`config.mk`:
```
export PLATFORM = ihp-sg13g2
export DESIGN_NAME = escape_seq_parser
export DESIGN_NICKNAME = d
export VERILOG_FILES = /design/src/rtl/escape_seq_parser.sv
export SDC_FILE = /design/constraint.sdc
export NUM_CORES = 1
export LEC_CHECK = 0
export ABC_AREA = 1
export BUFFER_PORTS_ARGS = -buffer_cell sg13g2_buf_2
export CAP_MARGIN = 20
export CORE_ASPECT_RATIO = 0.7
export CORE_MARGIN = 20
export CORE_UTILIZATION = 63
export CTS_CLUSTER_SIZE = 5
export DETAILED_ROUTE_END_ITERATION = 12
export GPL_ROUTABILITY_DRIVEN = 0
export PLACE_DENSITY = 0.87
export SETUP_SLACK_MARGIN = 0.15
export SLEW_MARGIN = 20
export SYNTH_ARGS = -nofsm -noshare
export SYNTH_HDL_FRONTEND = slang
export SYNTH_SLANG_ARGS = --single-unit
```
`constraint.sdc`:
```
create_clock -name clk -period 6.65 [get_ports clk]
set_input_delay 0.3325 -clock clk [delete_from_list [all_inputs] [get_ports clk]]
set_output_delay 0.3325 -clock clk [all_outputs]
set_load 0.02 [all_outputs]
```
`src/rtl/escape_seq_parser.sv`:
```
// VT-style escape sequence parser: bytes in, one registered command out.
// Ports: clk, rst (async active-low), in_* byte stream, cmd_* command stream.
module escape_seq_parser #(
  parameter int NUM_PARAMS = 16,
  parameter int PARAM_W    = 16,
  localparam int NW = $clog2(NUM_PARAMS + 1)
) (
  input  logic                          clk,
  input  logic                          rst,
  input  logic                          in_valid,
  input  logic [7:0]                    in_data,
  output logic                          in_ready,
  output logic                          cmd_valid,
  input  logic                          cmd_ready,
  output logic [2:0]                    cmd_kind,
  output logic [7:0]                    cmd_char,
  output logic                          cmd_private,
  output logic [NW-1:0]                 cmd_nparams,
  output logic [NUM_PARAMS*PARAM_W-1:0] cmd_params,
  output logic                          cmd_overflow
);

  localparam int IW = (NUM_PARAMS > 1) ? $clog2(NUM_PARAMS) : 1;
  localparam int PV = NUM_PARAMS * PARAM_W;

  localparam logic [2:0] K_PRINT = 3'd0;
  localparam logic [2:0] K_CTRL  = 3'd1;
  localparam logic [2:0] K_ESC   = 3'd2;
  localparam logic [2:0] K_CSI   = 3'd3;
  localparam logic [2:0] K_INV   = 3'd4;

  typedef enum logic [1:0] {
    GROUND,
    ESCAPE,
    CSI_PARAM,
    CSI_IGNORE
  } state_t;

  state_t          state_q, state_d;
  logic [PV-1:0]   params_q, params_d;
  logic [IW-1:0]   idx_q, idx_d;
  logic            priv_q, priv_d;
  logic            ovf_q, ovf_d;
  logic            seen_q, seen_d;

  logic            valid_q, valid_d;
  logic [2:0]      kind_q, kind_d;
  logic [7:0]      char_q, char_d;
  logic            cpriv_q, cpriv_d;
  logic [NW-1:0]   np_q, np_d;
  logic [PV-1:0]   cparams_q, cparams_d;
  logic            covf_q, covf_d;

  logic            fire;
  logic            emit;
  logic            e_csi;
  logic [2:0]      e_kind;
  logic            is_c0;
  logic            is_can;
  logic            is_esc;
  logic            is_dig;
  logic            is_fin;
  logic [PARAM_W-1:0] cur_p;
  logic [PARAM_W-1:0] new_p;
  logic [PARAM_W+3:0] prod;

  assign in_ready = !valid_q || cmd_ready;
  assign fire     = in_valid && in_ready;

  assign is_c0  = (in_data < 8'h20);
  assign is_can = (in_data == 8'h18) || (in_data == 8'h1A);
  assign is_esc = (in_data == 8'h1B);
  assign is_dig = (in_data >= 8'h30) && (in_data <= 8'h39);
  assign is_fin = (in_data >= 8'h40) && (in_data <= 8'h7E);

  // p*10 + d in a 4-bit-wider accumulator; any carry out means saturate
  assign cur_p = params_q[idx_q*PARAM_W +: PARAM_W];
  assign prod  = ({4'b0, cur_p} << 3) + ({4'b0, cur_p} << 1)
               + (PARAM_W+4)'(in_data[3:0]);
  assign new_p = (|prod[PARAM_W+3:PARAM_W]) ? '1 : prod[PARAM_W-1:0];

  always_comb begin
    state_d  = state_q;
    params_d = params_q;
    idx_d    = idx_q;
    priv_d   = priv_q;
    ovf_d    = ovf_q;
    seen_d   = seen_q;
    emit     = 1'b0;
    e_csi    = 1'b0;
    e_kind   = K_PRINT;
    if (fire) begin
      if (is_c0 && state_q != GROUND && !is_can && !is_esc) begin
        emit   = 1'b1;
        e_kind = K_CTRL;
      end else begin
        unique case (state_q)
          GROUND: begin
            if (is_esc) begin
              state_d = ESCAPE;
            end else if (is_c0) begin
              emit   = 1'b1;
              e_kind = K_CTRL;
            end else if (in_data < 8'h7F) begin
              emit   = 1'b1;
              e_kind = K_PRINT;
            end else if (in_data[7]) begin
              emit   = 1'b1;
              e_kind = K_INV;
            end
          end
          ESCAPE: begin
            if (in_data == 8'h5B) begin
              state_d  = CSI_PARAM;
              params_d = '0;
              idx_d    = '0;
              priv_d   = 1'b0;
              ovf_d    = 1'b0;
              seen_d   = 1'b0;
            end else if (is_can) begin
              state_d = GROUND;
            end else if (in_data >= 8'h30 && in_data <= 8'h7E) begin
              emit    = 1'b1;
              e_kind  = K_ESC;
              state_d = GROUND;
            end else if (in_data[7]) begin
              emit    = 1'b1;
              e_kind  = K_INV;
              state_d = GROUND;
            end
          end
          CSI_PARAM: begin
            if (is_esc) begin
              state_d = ESCAPE;
            end else if (is_can) begin
              state_d = GROUND;
            end else if (is_dig) begin
              seen_d = 1'b1;
              if (!ovf_q) begin
                params_d[idx_q*PARAM_W +: PARAM_W] = new_p;
              end
            end else if (in_data == 8'h3B) begin
              seen_d = 1'b1;
              if (idx_q == IW'(NUM_PARAMS - 1)) begin
                ovf_d = 1'b1;
              end else begin
                idx_d = idx_q + 1'b1;
              end
            end else if (in_data == 8'h3F) begin
              if (!seen_q && !priv_q) begin
                priv_d = 1'b1;
              end else begin
                state_d = CSI_IGNORE;
              end
            end else if (is_fin) begin
              emit    = 1'b1;
              e_csi   = 1'b1;
              e_kind  = K_CSI;
              state_d = GROUND;
            end else if (in_data != 8'h7F) begin
              state_d = CSI_IGNORE;
            end
          end
          CSI_IGNORE: begin
            if (is_esc) begin
              state_d = ESCAPE;
            end else if (is_can) begin
              state_d = GROUND;
            end else if (is_fin) begin
              emit    = 1'b1;
              e_kind  = K_INV;
              state_d = GROUND;
            end
          end
        endcase
      end
    end
  end

  always_comb begin
    valid_d   = valid_q;
    kind_d    = kind_q;
    char_d    = char_q;
    cpriv_d   = cpriv_q;
    np_d      = np_q;
    cparams_d = cparams_q;
    covf_d    = covf_q;
    if (fire && emit) begin
      valid_d   = 1'b1;
      kind_d    = e_kind;
      char_d    = in_data;
      cpriv_d   = e_csi && priv_q;
      np_d      = '0;
      cparams_d = '0;
      covf_d    = e_csi && ovf_q;
      if (e_csi) begin
        cparams_d = params_q;
        if (seen_q) begin
          np_d = NW'(idx_q) + NW'(1);
        end
      end
    end else if (cmd_ready) begin
      valid_d = 1'b0;
    end
  end

  always_ff @(posedge clk or negedge rst) begin
    if (!rst) begin
      state_q   <= GROUND;
      params_q  <= '0;
      idx_q     <= '0;
      priv_q    <= 1'b0;
      ovf_q     <= 1'b0;
      seen_q    <= 1'b0;
      valid_q   <= 1'b0;
      kind_q    <= '0;
      char_q    <= '0;
      cpriv_q   <= 1'b0;
      np_q      <= '0;
      cparams_q <= '0;
      covf_q    <= 1'b0;
    end else begin
      state_q   <= state_d;
      params_q  <= params_d;
      idx_q     <= idx_d;
      priv_q    <= priv_d;
      ovf_q     <= ovf_d;
      seen_q    <= seen_d;
      valid_q   <= valid_d;
      kind_q    <= kind_d;
      char_q    <= char_d;
      cpriv_q   <= cpriv_d;
      np_q      <= np_d;
      cparams_q <= cparams_d;
      covf_q    <= covf_d;
    end
  end

  assign cmd_valid    = valid_q;
  assign cmd_kind     = kind_q;
  assign cmd_char     = char_q;
  assign cmd_private  = cpriv_q;
  assign cmd_nparams  = np_q;
  assign cmd_params   = cparams_q;
  assign cmd_overflow = covf_q;

endmodule

```
# Yosys cells after proc, flatten, opt, wreduce, memory -nomap -nowiden
# Cells that the tools add are included.
[op_classes] add_sub_neg=5 n_lt_le_gt_ge=6 eq_ne=31 n_shift=3 mux=96 bitwise=1 n_reduce_logical=29
[op_table] op="256-bit 2-to-1 mux" n=6
[op_table] op="256-bit case mux with 2 select lines" n=1
[op_table] op="256-bit bitwise mux" n=1
[op_table] op="16-bit by 34-bit variable shift with 256-bit output (first input constant)" n=1
[op_table] op="16-bit by 34-bit variable part select with 256-bit output" n=1
[op_table] op="256-bit by 9-bit variable part select with 16-bit output" n=1
[op_table] op="2-bit 2-to-1 mux" n=22
[op_table] op="1-bit 2-to-1 mux" n=38
[op_table] op="3-bit 2-to-1 mux" n=12
[op_table] op="8-bit negator with 34-bit output" n=1
[op_table] op="9-bit AND reduction" n=3
[op_table] op="2-bit != test (second input constant)" n=13
[op_table] op="8-bit by 5-bit == test with 1-bit output (second input constant)" n=3
[op_table] op="4-bit 2-to-1 mux" n=6
[op_table] op="19-bit by 17-bit adder with 20-bit output" n=1
[op_table] op="20-bit by 4-bit adder with 20-bit output" n=1
[op_table] op="8-bit by 6-bit == test with 1-bit output (second input constant)" n=2
[op_table] op="16-bit 2-to-1 mux" n=1
[op_table] op="4-bit != test (second input constant)" n=3
[op_table] op="3-bit case mux with 4 select lines" n=1
[op_table] op="1-bit logical AND" n=11
[op_table] op="5-bit 2-to-1 mux" n=2
[op_table] op="5-bit != test (second input constant)" n=2
[op_table] op="10-bit AND reduction" n=1
[op_table] op="27 further kinds" n=37
[totals] regBits=540 in_bits=12 out_inout_bits=276 word_cells=184

# Depth between registers and ports, before layout
[logic_depth] word_depth=13 depth_mapped=39 mapped_depth_nobuf=35

# Least setup slack after synthesis
# Ideal clock, no wire load.
[synth_timing] kind="reg-to-reg" from="reg idx_q[0]" to="reg params_q[119]" arrival_ns=2.628 slack_ns=3.904 path_stages_with_launch=36 synth_period_minus_slack_ns=2.746 path_cell_list="dfrbpq_1 buf_16 nand2_2 buf_8 nor2b_1 a21oi_2 nand2_1 nand3_1 nand2_2 nand2_2 o21ai_1 nand2_2 nand2_2 nand3_1 o21ai_1 nand2_2 nand2_2 nand2_2 o21ai_1 nand2_2 nand2_2 nand2_2 nand2_2 nand3_1 nand2_2 nand2_2 nor2b_2 buf_8 nand2_2 inv_8 nand2_2 nand2_2 buf_8 nor2_2 nand2_2 nand2_2"
[synth_between] elab_chain_len=12
[synth_lines] item="start: declaration" line="41" source="logic [IW-1:0] idx_q, idx_d;"
[synth_lines] item="start signal: assignment" line="225" source="idx_q <= idx_d;"
[synth_lines] item="256-bit by 9-bit variable part select with 16-bit output" line="77" source="assign cur_p = params_q[idx_q*PARAM_W +: PARAM_W];"
[synth_lines] item="19-bit by 17-bit adder with 20-bit output" line="78" source="assign prod = ({4'b0, cur_p} << 3) + ({4'b0, cur_p} << 1)"
[synth_lines] item="20-bit by 4-bit adder with 20-bit output" line="79" source="+ (PARAM_W+4)'(in_data[3:0]);"
[synth_lines] item="4-bit OR reduction" line="80" source="assign new_p = (|prod[PARAM_W+3:PARAM_W]) ? '1 : prod[PARAM_W-1:0];"
[synth_lines] item="16-bit 2-to-1 mux" line="80"
[synth_lines] item="16-bit by 34-bit variable part select with 256-bit output" line="140" source="params_d[idx_q*PARAM_W +: PARAM_W] = new_p;"
[synth_lines] item="256-bit bitwise mux *" line="140"
[synth_lines] item="256-bit 2-to-1 mux *" line="139" source="if (!ovf_q) begin"
[synth_lines] item="256-bit 2-to-1 mux *" line="137" source="end else if (is_dig) begin"
[synth_lines] item="256-bit 2-to-1 mux *" line="135" source="end else if (is_can) begin"
[synth_lines] item="256-bit 2-to-1 mux *" line="133" source="if (is_esc) begin"
[synth_lines] item="256-bit case mux with 2 select lines *" line="97" source="unique case (state_q)"
[synth_lines] item="end signal: assignment" line="224" source="params_q <= params_d;"
[synth_lines] item="end: declaration" line="40" source="logic [PV-1:0] params_q, params_d;"
# Every way passes the cells marked *; elsewhere a longest branch is shown, timed or not. The select of a mux whose other input is x is not followed.
# A chain may end at the register's enable or synchronous reset.

# Worst setup path in the final report
[layout_timing] from="reg idx_q[0]" to="reg params_q[39]"
# Same word-level chain as after synthesis.

==> out/results.ini <==
[placement]
placed_cell_area_mm2=0.0511
dpl.hpwl_mm=101
portBuffers=287
dp_cells=3496

[cts]
cts_setup_buffers=0
cts_tree=done
cts-root-buf=buf_16
clkSlewWorstSetupHoldPaths_ns=0.02
numCtsBuffers=125
clock-sinks=540
ctsHoldBuffers=0
cts.path.max_buffers=3
h-tree-depth=4
cts_resized=0
clk_latency_ns=0.34

[status]
violations=fanout limit
outcome=finished, violations left

[worst_setup_path]
cp.buffers_inverters=7
slowest_delay_ns=0.25
cp_data_arrival_time_ns=4.60
cp_common_cell=nand2_2
slowest_stage=dfrbpq_1
crit_type=register to register
start_kind=register
worstSetupEndpointType=register
crit_required_ns=6.87
rrSetupSlack_ns=2.27
critical-path-top-delay-family=simple AND/OR/NAND/NOR gates
crit_fanout=8

[pwr]
cellLeakagePower_nw=1620
ir_drop_mv=6.22
total_power_mw=9.94
powerDensity_mw_per_mm2=175

[routing]
dr.pass1.iters=5
routed-wl-metal3_mm=60.1
finalWirelength_mm=137
wl_metal2_mm=59.4
drc=0
wl_per_cell_um=37.7
vias=25200
top_layer=Metal5
drt_iter0_markers=2647
vias_per_cell=6.95
wl_metal4_mm=12.4
ant_nets=0

[timing]
tns_ns=0
holdWs_ns=0.193
relSlewSlack_pct=84.1
fin_crit_sh_pct=65.9
setup_violations=0
fin_crit_ns=4.38
fmax_mhz=228
maxSlewViolCount=0
rsz0062_at_grt=no
tightest_slew_ns=0.399
clock_skew_ns=0.0132
drv_fanout=1
hold_viol_final=0

[synth]
avgSynthCellArea_um2=15.7
synth_area_mm2=0.0483
synth_xor_area_share_pct=0.991
synth-compound-area-share_pct=10.6
synth_top_area_cell=dfrbpq_1
ys.flop_type=dfrbpq_1
synth-simple-area-share_pct=24.8
synthMuxAreaShare_pct=0.0376
synth_top_area_share_pct=54.8
syn_inst=3083
synth_comb_area_leader=simple AND/OR/NAND/NOR gates
synth.distinct_cells=35
yosys_warnings=1
netlist_top_cells_area=dfrbpq_1 55%, nand2_1 11%, o21ai_1 7.6%
synth-seq-cells=540
seq_area_frac_synth_pct=54.8
synth.net_count=3095

[run]
drv_cap=0

[global_routing]
grt_max_degree=17
gr-total-overflow=0
track_usage_pct=17.2
antenna_found_initial=0
grt_pass1_vias=24200
grt_pass1_wl_mm=197

[floorplanning]
initial_utilization_pct=64.4
io_pins=288
die_h_um=272
dieArea_mm2=0.101
core-area_mm2=0.0750
dieWidth_um=371
num_rows=60
nWellTaps=0

[finish]
ff_latch_area_mm2=0.0265
fillCellCount=2847
diodes=0
final_common_cell=nand2_1
final_cells=3625
multi_input_area_mm2=0.0176
nets=3635
layout-drive-gt1-share_pct=22.8
layout_common_cells=732 x nand2_1, 540 x dfrbpq_1, 404 x o21ai_1, 355 x inv_1, 322 x nand2_2
syn2layout_area_growth_pct=17.8
fin_area_mm2=0.0569

[worst_hold_path]
hp-class=primary input to register

cells by family (layout without fill, tap and decap cells):
group / Yosys count / in the layout
flip-flops: 540 / 540
multiplexers: 1 / 1
XOR/XNOR: 33 / 33
buffers and inverters: 560 / 1102
AO/OA/AOI/OAI: 549 / 549
AND/OR/NAND/NOR: 1400 / 1400
path summary, 6_finish.rpt:
path,cells past startpoint,from,endpoint
setup reg to reg,34,idx_q[0],params_q[39]
max in group asynchronous,8,rst,cmd_nparams[4]
hold / removal,3,in_data[6],cmd_char[6]
hold reg to reg,2,cmd_params[0],cmd_params[0]
setup / recovery,34,idx_q[0],params_q[39]
min in group asynchronous,1,rst,cmd_params[242]
flip-flops by register name, summed over array words and instances (netlist names):
register and count:
priv_q 1, cmd_private 1, state_q 2, cmd_overflow 1, idx_q 4, cmd_char 8, params_q 256, cmd_valid 1
seen_q 1, ovf_q 1, cmd_params 256, cmd_nparams 5, cmd_kind 3
stage by stage:
step	worst slack [ns]	util [%]
final	2.27	75.9
after CTS	2.46	75.9
after detailed placement	2.51	68.1
after global routing	1.95	75.9
after floorplan	3.90	-
after global placement	2.71	68.1
synth_stat cells (all sizes together), types with 10 or more instances:
master and count:
a21oi 89, a22oi 49, buf 185, dfrbpq 540, inv 375, nand2 1054
nand2b 12, nand3 122, nand4 23, nor2 142, nor2b 25, nor3 10
o21ai 404, xnor2 26
area by class of cell:
class,instances,area share [%]
Multi-Input combinational cell,1983,30.9
Timing Repair Buffer,598,8.54
Inverter,375,3.78
Clock buffer,129,10.3
Sequential cell,540,46.5
tightest hold or removal path: cells and delay by family:
kind / cells / cell delay [ns]
buf+inv: 2 / 0.10
compound gates: 1 / 0.06
per-layer routing:
metal,track usage (%),vias to the layer above
Metal1,-,11200
Metal2,39.5,11700
Metal3,27.6,1941
Metal4,1.48,274
Metal5,1.36,-
report_power, final:
part	switching, mW	internal, mW
Sequential	0.0808	4.56
Clock	1.20	2.80
Combinational	0.999	0.285
Note: power is estimated with default switching activity, not from simulation.
